===== config.mk =====
export PLATFORM = ihp-sg13g2
export DESIGN_NAME = regfile_flat
export DESIGN_NICKNAME = d
export VERILOG_FILES = /design/src/rtl/regfile_pkg.sv /design/src/rtl/regfile_if.sv /design/src/rtl/regfile_read_port.sv /design/src/rtl/regfile.sv /design/src/flat_wrapper.sv
export SDC_FILE = /design/constraint.sdc
export NUM_CORES = 2
export LEC_CHECK = 0
export BUFFER_PORTS_ARGS = -buffer_cell sg13g2_buf_4
export CAP_MARGIN = 20
export CORE_UTILIZATION = 40
export DETAILED_ROUTE_END_ITERATION = 6
export SLEW_MARGIN = 20
export SYNTH_ARGS = -nofsm -noshare
export SYNTH_HDL_FRONTEND = slang
export SYNTH_HIERARCHICAL = 1
export SYNTH_SLANG_ARGS = --single-unit

===== constraint.sdc =====
create_clock -name clk -period 1.9 [get_ports clk]
set_input_delay 0.475 -clock clk [delete_from_list [all_inputs] [get_ports clk]]
set_output_delay 0.475 -clock clk [all_outputs]
set_load 0.005 [all_outputs]

===== src/rtl/regfile_pkg.sv =====
// rtl/regfile_pkg.sv - shared register-file constants and index type
package regfile_pkg;

    localparam int REG_ADDR_W = 5;
    localparam int REG_DATA_W = 32;
    localparam int REG_ZERO   = 0;

    typedef logic [REG_ADDR_W-1:0] reg_idx_t;

endpackage


===== src/rtl/regfile_if.sv =====
// rtl/regfile_if.sv - write-back and decode read bus of the register file
// Debug read port present only when REGFILE_DEBUG_EN is defined.
interface regfile_if
    import regfile_pkg::*;
#(
    parameter int DATA_W = REG_DATA_W,
    parameter int ADDR_W = REG_ADDR_W
) ();

    logic              we;
    logic [ADDR_W-1:0] waddr;
    logic [DATA_W-1:0] wdata;
    logic              re1;
    logic [ADDR_W-1:0] raddr1;
    logic [DATA_W-1:0] rdata1;
    logic              re2;
    logic [ADDR_W-1:0] raddr2;
    logic [DATA_W-1:0] rdata2;
`ifdef REGFILE_DEBUG_EN
    logic [ADDR_W-1:0] dbg_raddr;
    logic [DATA_W-1:0] dbg_rdata;
`endif

    modport master (
        output we, waddr, wdata, re1, raddr1, re2, raddr2,
`ifdef REGFILE_DEBUG_EN
        output dbg_raddr,
        input  dbg_rdata,
`endif
        input  rdata1, rdata2
    );

    modport slave (
        input  we, waddr, wdata, re1, raddr1, re2, raddr2,
`ifdef REGFILE_DEBUG_EN
        input  dbg_raddr,
        output dbg_rdata,
`endif
        output rdata1, rdata2
    );

endinterface


===== src/rtl/regfile_read_port.sv =====
// rtl/regfile_read_port.sv - combinational read port with optional write bypass
module regfile_read_port
    import regfile_pkg::*;
#(
    parameter int DATA_W    = REG_DATA_W,
    parameter int ADDR_W    = REG_ADDR_W,
    parameter bit BYPASS_EN = 1'b1
) (
    input  logic              rst,
    input  logic              en,
    input  logic [ADDR_W-1:0] raddr,
    input  logic              we,
    input  logic [ADDR_W-1:0] waddr,
    input  logic [DATA_W-1:0] wdata,
    input  logic [DATA_W-1:0] array_data,
    output logic [DATA_W-1:0] rdata
);

    always_comb begin
        rdata = '0;
        if (rst || !en || raddr == ADDR_W'(REG_ZERO)) begin
            rdata = '0;
        end else if (BYPASS_EN && we && waddr == raddr) begin
            rdata = wdata;
        end else begin
            rdata = array_data;
        end
    end

endmodule


===== src/rtl/regfile.sv =====
// rtl/regfile.sv - 2-read/1-write register file, r0 hard-wired to zero
// Optional REGFILE_DEBUG_EN adds a non-bypassing debug read port.
module regfile
    import regfile_pkg::*;
#(
    parameter int DATA_W = REG_DATA_W,
    parameter int ADDR_W = REG_ADDR_W,
    parameter int NREG   = 2 ** ADDR_W
) (
    input  logic      clk,
    input  logic      rst,
    regfile_if.slave  bus
);

    logic [DATA_W-1:0] mem [NREG];

    // Entry 0 is cleared by reset and never written, so it stays zero.
    always_ff @(posedge clk) begin
        if (rst) begin
            for (int i = 0; i < NREG; i++) begin
                mem[i] <= '0;
            end
        end else if (bus.we && bus.waddr != ADDR_W'(REG_ZERO)) begin
            mem[bus.waddr] <= bus.wdata;
        end
    end

    regfile_read_port #(
        .DATA_W    (DATA_W),
        .ADDR_W    (ADDR_W),
        .BYPASS_EN (1'b1)
    ) u_rp1 (
        .rst        (rst),
        .en         (bus.re1),
        .raddr      (bus.raddr1),
        .we         (bus.we),
        .waddr      (bus.waddr),
        .wdata      (bus.wdata),
        .array_data (mem[bus.raddr1]),
        .rdata      (bus.rdata1)
    );

    regfile_read_port #(
        .DATA_W    (DATA_W),
        .ADDR_W    (ADDR_W),
        .BYPASS_EN (1'b1)
    ) u_rp2 (
        .rst        (rst),
        .en         (bus.re2),
        .raddr      (bus.raddr2),
        .we         (bus.we),
        .waddr      (bus.waddr),
        .wdata      (bus.wdata),
        .array_data (mem[bus.raddr2]),
        .rdata      (bus.rdata2)
    );

`ifdef REGFILE_DEBUG_EN
    // Trace view shows committed state only, hence no bypass.
    regfile_read_port #(
        .DATA_W    (DATA_W),
        .ADDR_W    (ADDR_W),
        .BYPASS_EN (1'b0)
    ) u_rp_dbg (
        .rst        (rst),
        .en         (1'b1),
        .raddr      (bus.dbg_raddr),
        .we         (bus.we),
        .waddr      (bus.waddr),
        .wdata      (bus.wdata),
        .array_data (mem[bus.dbg_raddr]),
        .rdata      (bus.dbg_rdata)
    );
`endif

endmodule


===== src/flat_wrapper.sv =====
// flat-port wrapper written by rule: the top's interface ports become plain ports
module regfile_flat import regfile_pkg::*;
#(
    parameter int DATA_W = REG_DATA_W,
    parameter int ADDR_W = REG_ADDR_W,
    parameter int NREG   = 2 ** ADDR_W
)
  (clk, rst, bus_we, bus_waddr, bus_wdata, bus_re1, bus_raddr1, bus_re2, bus_raddr2, bus_rdata1, bus_rdata2);
  regfile_if #(.DATA_W(DATA_W), .ADDR_W(ADDR_W)) bus_i ();
  input  logic clk;
  input  logic rst;
  input wire logic [$bits(bus_i.we)-1:0] bus_we;
  input wire logic [$bits(bus_i.waddr)-1:0] bus_waddr;
  input wire logic [$bits(bus_i.wdata)-1:0] bus_wdata;
  input wire logic [$bits(bus_i.re1)-1:0] bus_re1;
  input wire logic [$bits(bus_i.raddr1)-1:0] bus_raddr1;
  input wire logic [$bits(bus_i.re2)-1:0] bus_re2;
  input wire logic [$bits(bus_i.raddr2)-1:0] bus_raddr2;
  output wire logic [$bits(bus_i.rdata1)-1:0] bus_rdata1;
  output wire logic [$bits(bus_i.rdata2)-1:0] bus_rdata2;
  assign bus_i.we = bus_we;
  assign bus_i.waddr = bus_waddr;
  assign bus_i.wdata = bus_wdata;
  assign bus_i.re1 = bus_re1;
  assign bus_i.raddr1 = bus_raddr1;
  assign bus_i.re2 = bus_re2;
  assign bus_i.raddr2 = bus_raddr2;
  assign bus_rdata1 = bus_i.rdata1;
  assign bus_rdata2 = bus_i.rdata2;
  regfile #(.DATA_W(DATA_W), .ADDR_W(ADDR_W), .NREG(NREG)) u_core (.clk(clk), .rst(rst), .bus(bus_i));
endmodule

==> results.toml <==
[floorplanning]
die_x_um = 574
core-area_um2 = 289000
num_io_pins = 116
row_count = 142
initial_core_util_pct = 40.2
die_h_um = 574
nWellTaps = 0
dieArea_um2 = 330000

[cts]
cts_tree = "built"
root_buffer = "buf_16"
clock_latency_ns = 0.42
clockBufferDepth = 4
clk_pin_slew_ns = 0.03
cts_made_buffers = 173
htreeDepth = 5
cts_sinks = 992

[final_layout]
antenna_cells = 0
n_fill_cell = 15600
reg_top3 = "u_core/mem x992"
largest_reg_flops = 992
largest_register = "u_core/mem"
fin_area_um2 = 145000
fin_nets = 8236
final_layout_size_suffix_gt1_share_pct = 19.1
area_delta_synth_final_pct = 24.6

[setup_path]
crit_required_ns = 1.42
rr_worst_depth = 2
crit_path_end_kind = "primary output"
reg2reg_from = "u_core/mem[2][21]$_SDFFCE_PN0P_"
cp_slowest_stage_delay_ns = 0.20
r2r_end = "u_core/mem[2][21]$_SDFFCE_PN0P_"
crit_top_cell = "buf_8"
worstPathMaxFanout = 6
start_kind = "primary input"
path_cells = "buf_16 > buf_16 > buf_1 > buf_8 > buf_8 > buf_8 > mux4_1 > nor2_2 > nor3_2 > nor3_2 > a221oi_1 > buf_2 > o21ai_1 > a21oi_1 > buf_4"
slowest_stage = "mux4_1"
critPathArrivalTime_ns = 1.95
crit_type = "primary input to primary output"
reg2reg_slack_ns = 1.31

[pwr]
netSwitchingPower_w = 0.00942
power.leakage_nw = 10200
p_clk_share_pct = 37.9
powerDensity_nw_per_um2 = 375
pwr-share-seq_pct = 52.6
ir_worst_vdd_mv = 10.7
combPwrFrac_pct = 9.5
switching_share_pct = 17.3
p_int_w = 0.0449

[placed_design]
hpwlAfterDp_um = 242000
port_buffers = 115
place.gp.congestion = 0.538
postPlaceCellArea_um2 = 131000
place_ws_ns = -1.02

[timing]
hold_viol_final = 0
setup_slack_ns = -0.525
rsz0062_at_grt = "true"
relSlewSlack_pct = 84.7
drv_fanout = 1
finClkSkew_ns = 0
timing.fmax_mhz = 412
period_needed_ns = 2.42
worst_slew_pin_slew_ns = 0.384
timing.final.crit_share_pct = 128
drv_slew = 0
hold_ws_ns = 0.226
finalSetupViolations = 64

[synthesis]
ys.flop_type = "dfrbpq_1"
synth-seq-cells = 992
synthCells = 6136
ys_warn_count = 6
ys_types = 35
netlist_area_um2 = 116000
ys_seq_area_share_pct = 41.8
synth.avg_cell_area_um2 = 19.0

[detailed_routing]
metal2_length_um = 147000
wl_metal3_um = 152000
vias = 52400
wl_metal4_um = 14100
wirelength_um = 314000
drc = 0
top_layer_used = "Metal5"
avgViaCountPerCell = 6.40
drt_iter0_drc = 3862
drt_pre_antenna_iters = 5
routedWlPerCell_um = 38.3
final_antenna_net_count = 0

[grt]
antenna_found_initial = 0
grt_pass1_vias = 52600
grt.total_usage_pct = 11.9
grt_max_degree = 17
grt-ovfl-total = 0
grt_pass1_wl_um = 444000

[hold_path]
hold_class = "primary input to flip-flop"
worst_hold_path.endpoint = "u_core/mem[4][18]$_SDFFCE_PN0P_"
worstHoldStart = "bus_wdata[18]"
holdPathStages = 3

[status]
status = "finished, violations left"
violations = "max-fanout violations, negative setup slack"

[flow_run]
drv_cap = 0
-- synthesized netlist by cell type (all sizes together), types with 10 or more instances --
cell type,instances,area (um2)
a21oi,97,880
nor2b,121,1100
mux4,421,16000
nand2b,954,8670
o21ai,1063,9640
and2,15,136
mux2,309,5610
nor2,113,918
nand3,73,662
or2,10,90.7
dfrbpq,992,48600
nor3,44,399
buf,721,12700
xnor2,10,145
nand2,982,8140
a221oi,64,929
a22oi,107,1160
-- cell usage in the layout (no fill, tap or decap), types with 28 or more instances in the layout --
| cell type | instances |
|---|---|
| a21oi_1 | 57 |
| a21oi_2 | 40 |
| a221oi_1 | 64 |
| a22oi_1 | 107 |
| buf_1 | 659 |
| buf_16 | 319 |
| buf_2 | 187 |
| buf_4 | 218 |
| buf_8 | 397 |
| dfrbpq_1 | 992 |
| mux2_1 | 307 |
| mux4_1 | 421 |
| nand2_1 | 677 |
| nand2_2 | 305 |
| nand2b_1 | 951 |
| nand3_1 | 73 |
| nor2_1 | 68 |
| nor2_2 | 45 |
| nor2b_1 | 113 |
| nor3_2 | 28 |
| o21ai_1 | 1063 |
| tiehi | 992 |
-- cells by family after synthesis --
family	after synthesis	synth area share, %
flops	992	41.8
simple gates	2335	17.6
other cells	1	0.00624
mux	730	18.6
buf+inv	729	11.0
compound gates	1339	10.9
xor+xnor	10	0.125
-- layout make-up --
type | instances | area, um2 | area share [%]
clock buffers | 177 | 8030 | 5.54
repair buffers | 1603 | 25400 | 17.6
multi-input cells | 4414 | 55600 | 38.4
inverters | 8 | 61.7 | 0.0426
tie cells | 992 | 7200 | 4.97
flip-flops and latches | 992 | 48600 | 33.5
-- critical path: cells and delay by family --
kind / cells / cell delay, ns
mux: 1 / 0.20
compound gates: 3 / 0.31
simple gates: 3 / 0.21
buf+inv: 8 / 0.74
-- repair_timing --
item                                   in CTS  in global routing
endpoints found under the hold margin       0                  0
setup buffers                             120                 43
hold buffers                                0                  0
resized for setup                         384                126
pin swaps                                 188                142
setup endpoints to repair                  64                 64
-- power groups by stage --
stage                     clock network, W  registers [W]  logic [W]
final                               0.0206         0.0286    0.00518
after global routing                0.0213         0.0286    0.00539
after CTS                           0.0205         0.0286    0.00496
after detailed placement                 0         0.0288    0.00451
after global placement                   0         0.0288    0.00448
after floorplan                          0         0.0288    0.00307
-- per-stage QoR --
| step | total power, W | util [%] | cells | TNS, ns |
|---|---|---|---|---|
| global placement | 0.0333 | 45.4 | 7872 | -36.67 |
| CTS | 0.0540 | 49.7 | 8152 | -28.29 |
| global route | 0.0553 | 50.1 | 8186 | -32.27 |
| detailed placement | 0.0333 | 45.4 | 7875 | -38.25 |
| floorplan | 0.0318 | - | 7127 | 0 |
| finish | 0.0543 | 50.1 | 8186 | -25.76 |
-- layer usage --
layer	global-route usage (%)	up-vias
Metal5	0.0380	-
Metal4	0.531	47
Metal1	-	25800
Metal2	26.4	24800
Metal3	21.1	1790
-- worst max-delay path by stage --
stage / from / end / cells past startpoint
6_report: bus_raddr1[2] / bus_rdata1[2] / 15
5_1_grt: bus_raddr1[2] / bus_rdata1[30] / 12
4_1_cts: bus_raddr1[2] / bus_rdata1[30] / 12
3_5_place_dp: bus_raddr1[0] / bus_rdata1[0] / 14
3_3_place_gp: bus_raddr1[2] / bus_rdata1[30] / 13
2_1_floorplan: bus_raddr2[2] / bus_rdata2[0] / 10
Power figures use the tool's default switching activity.
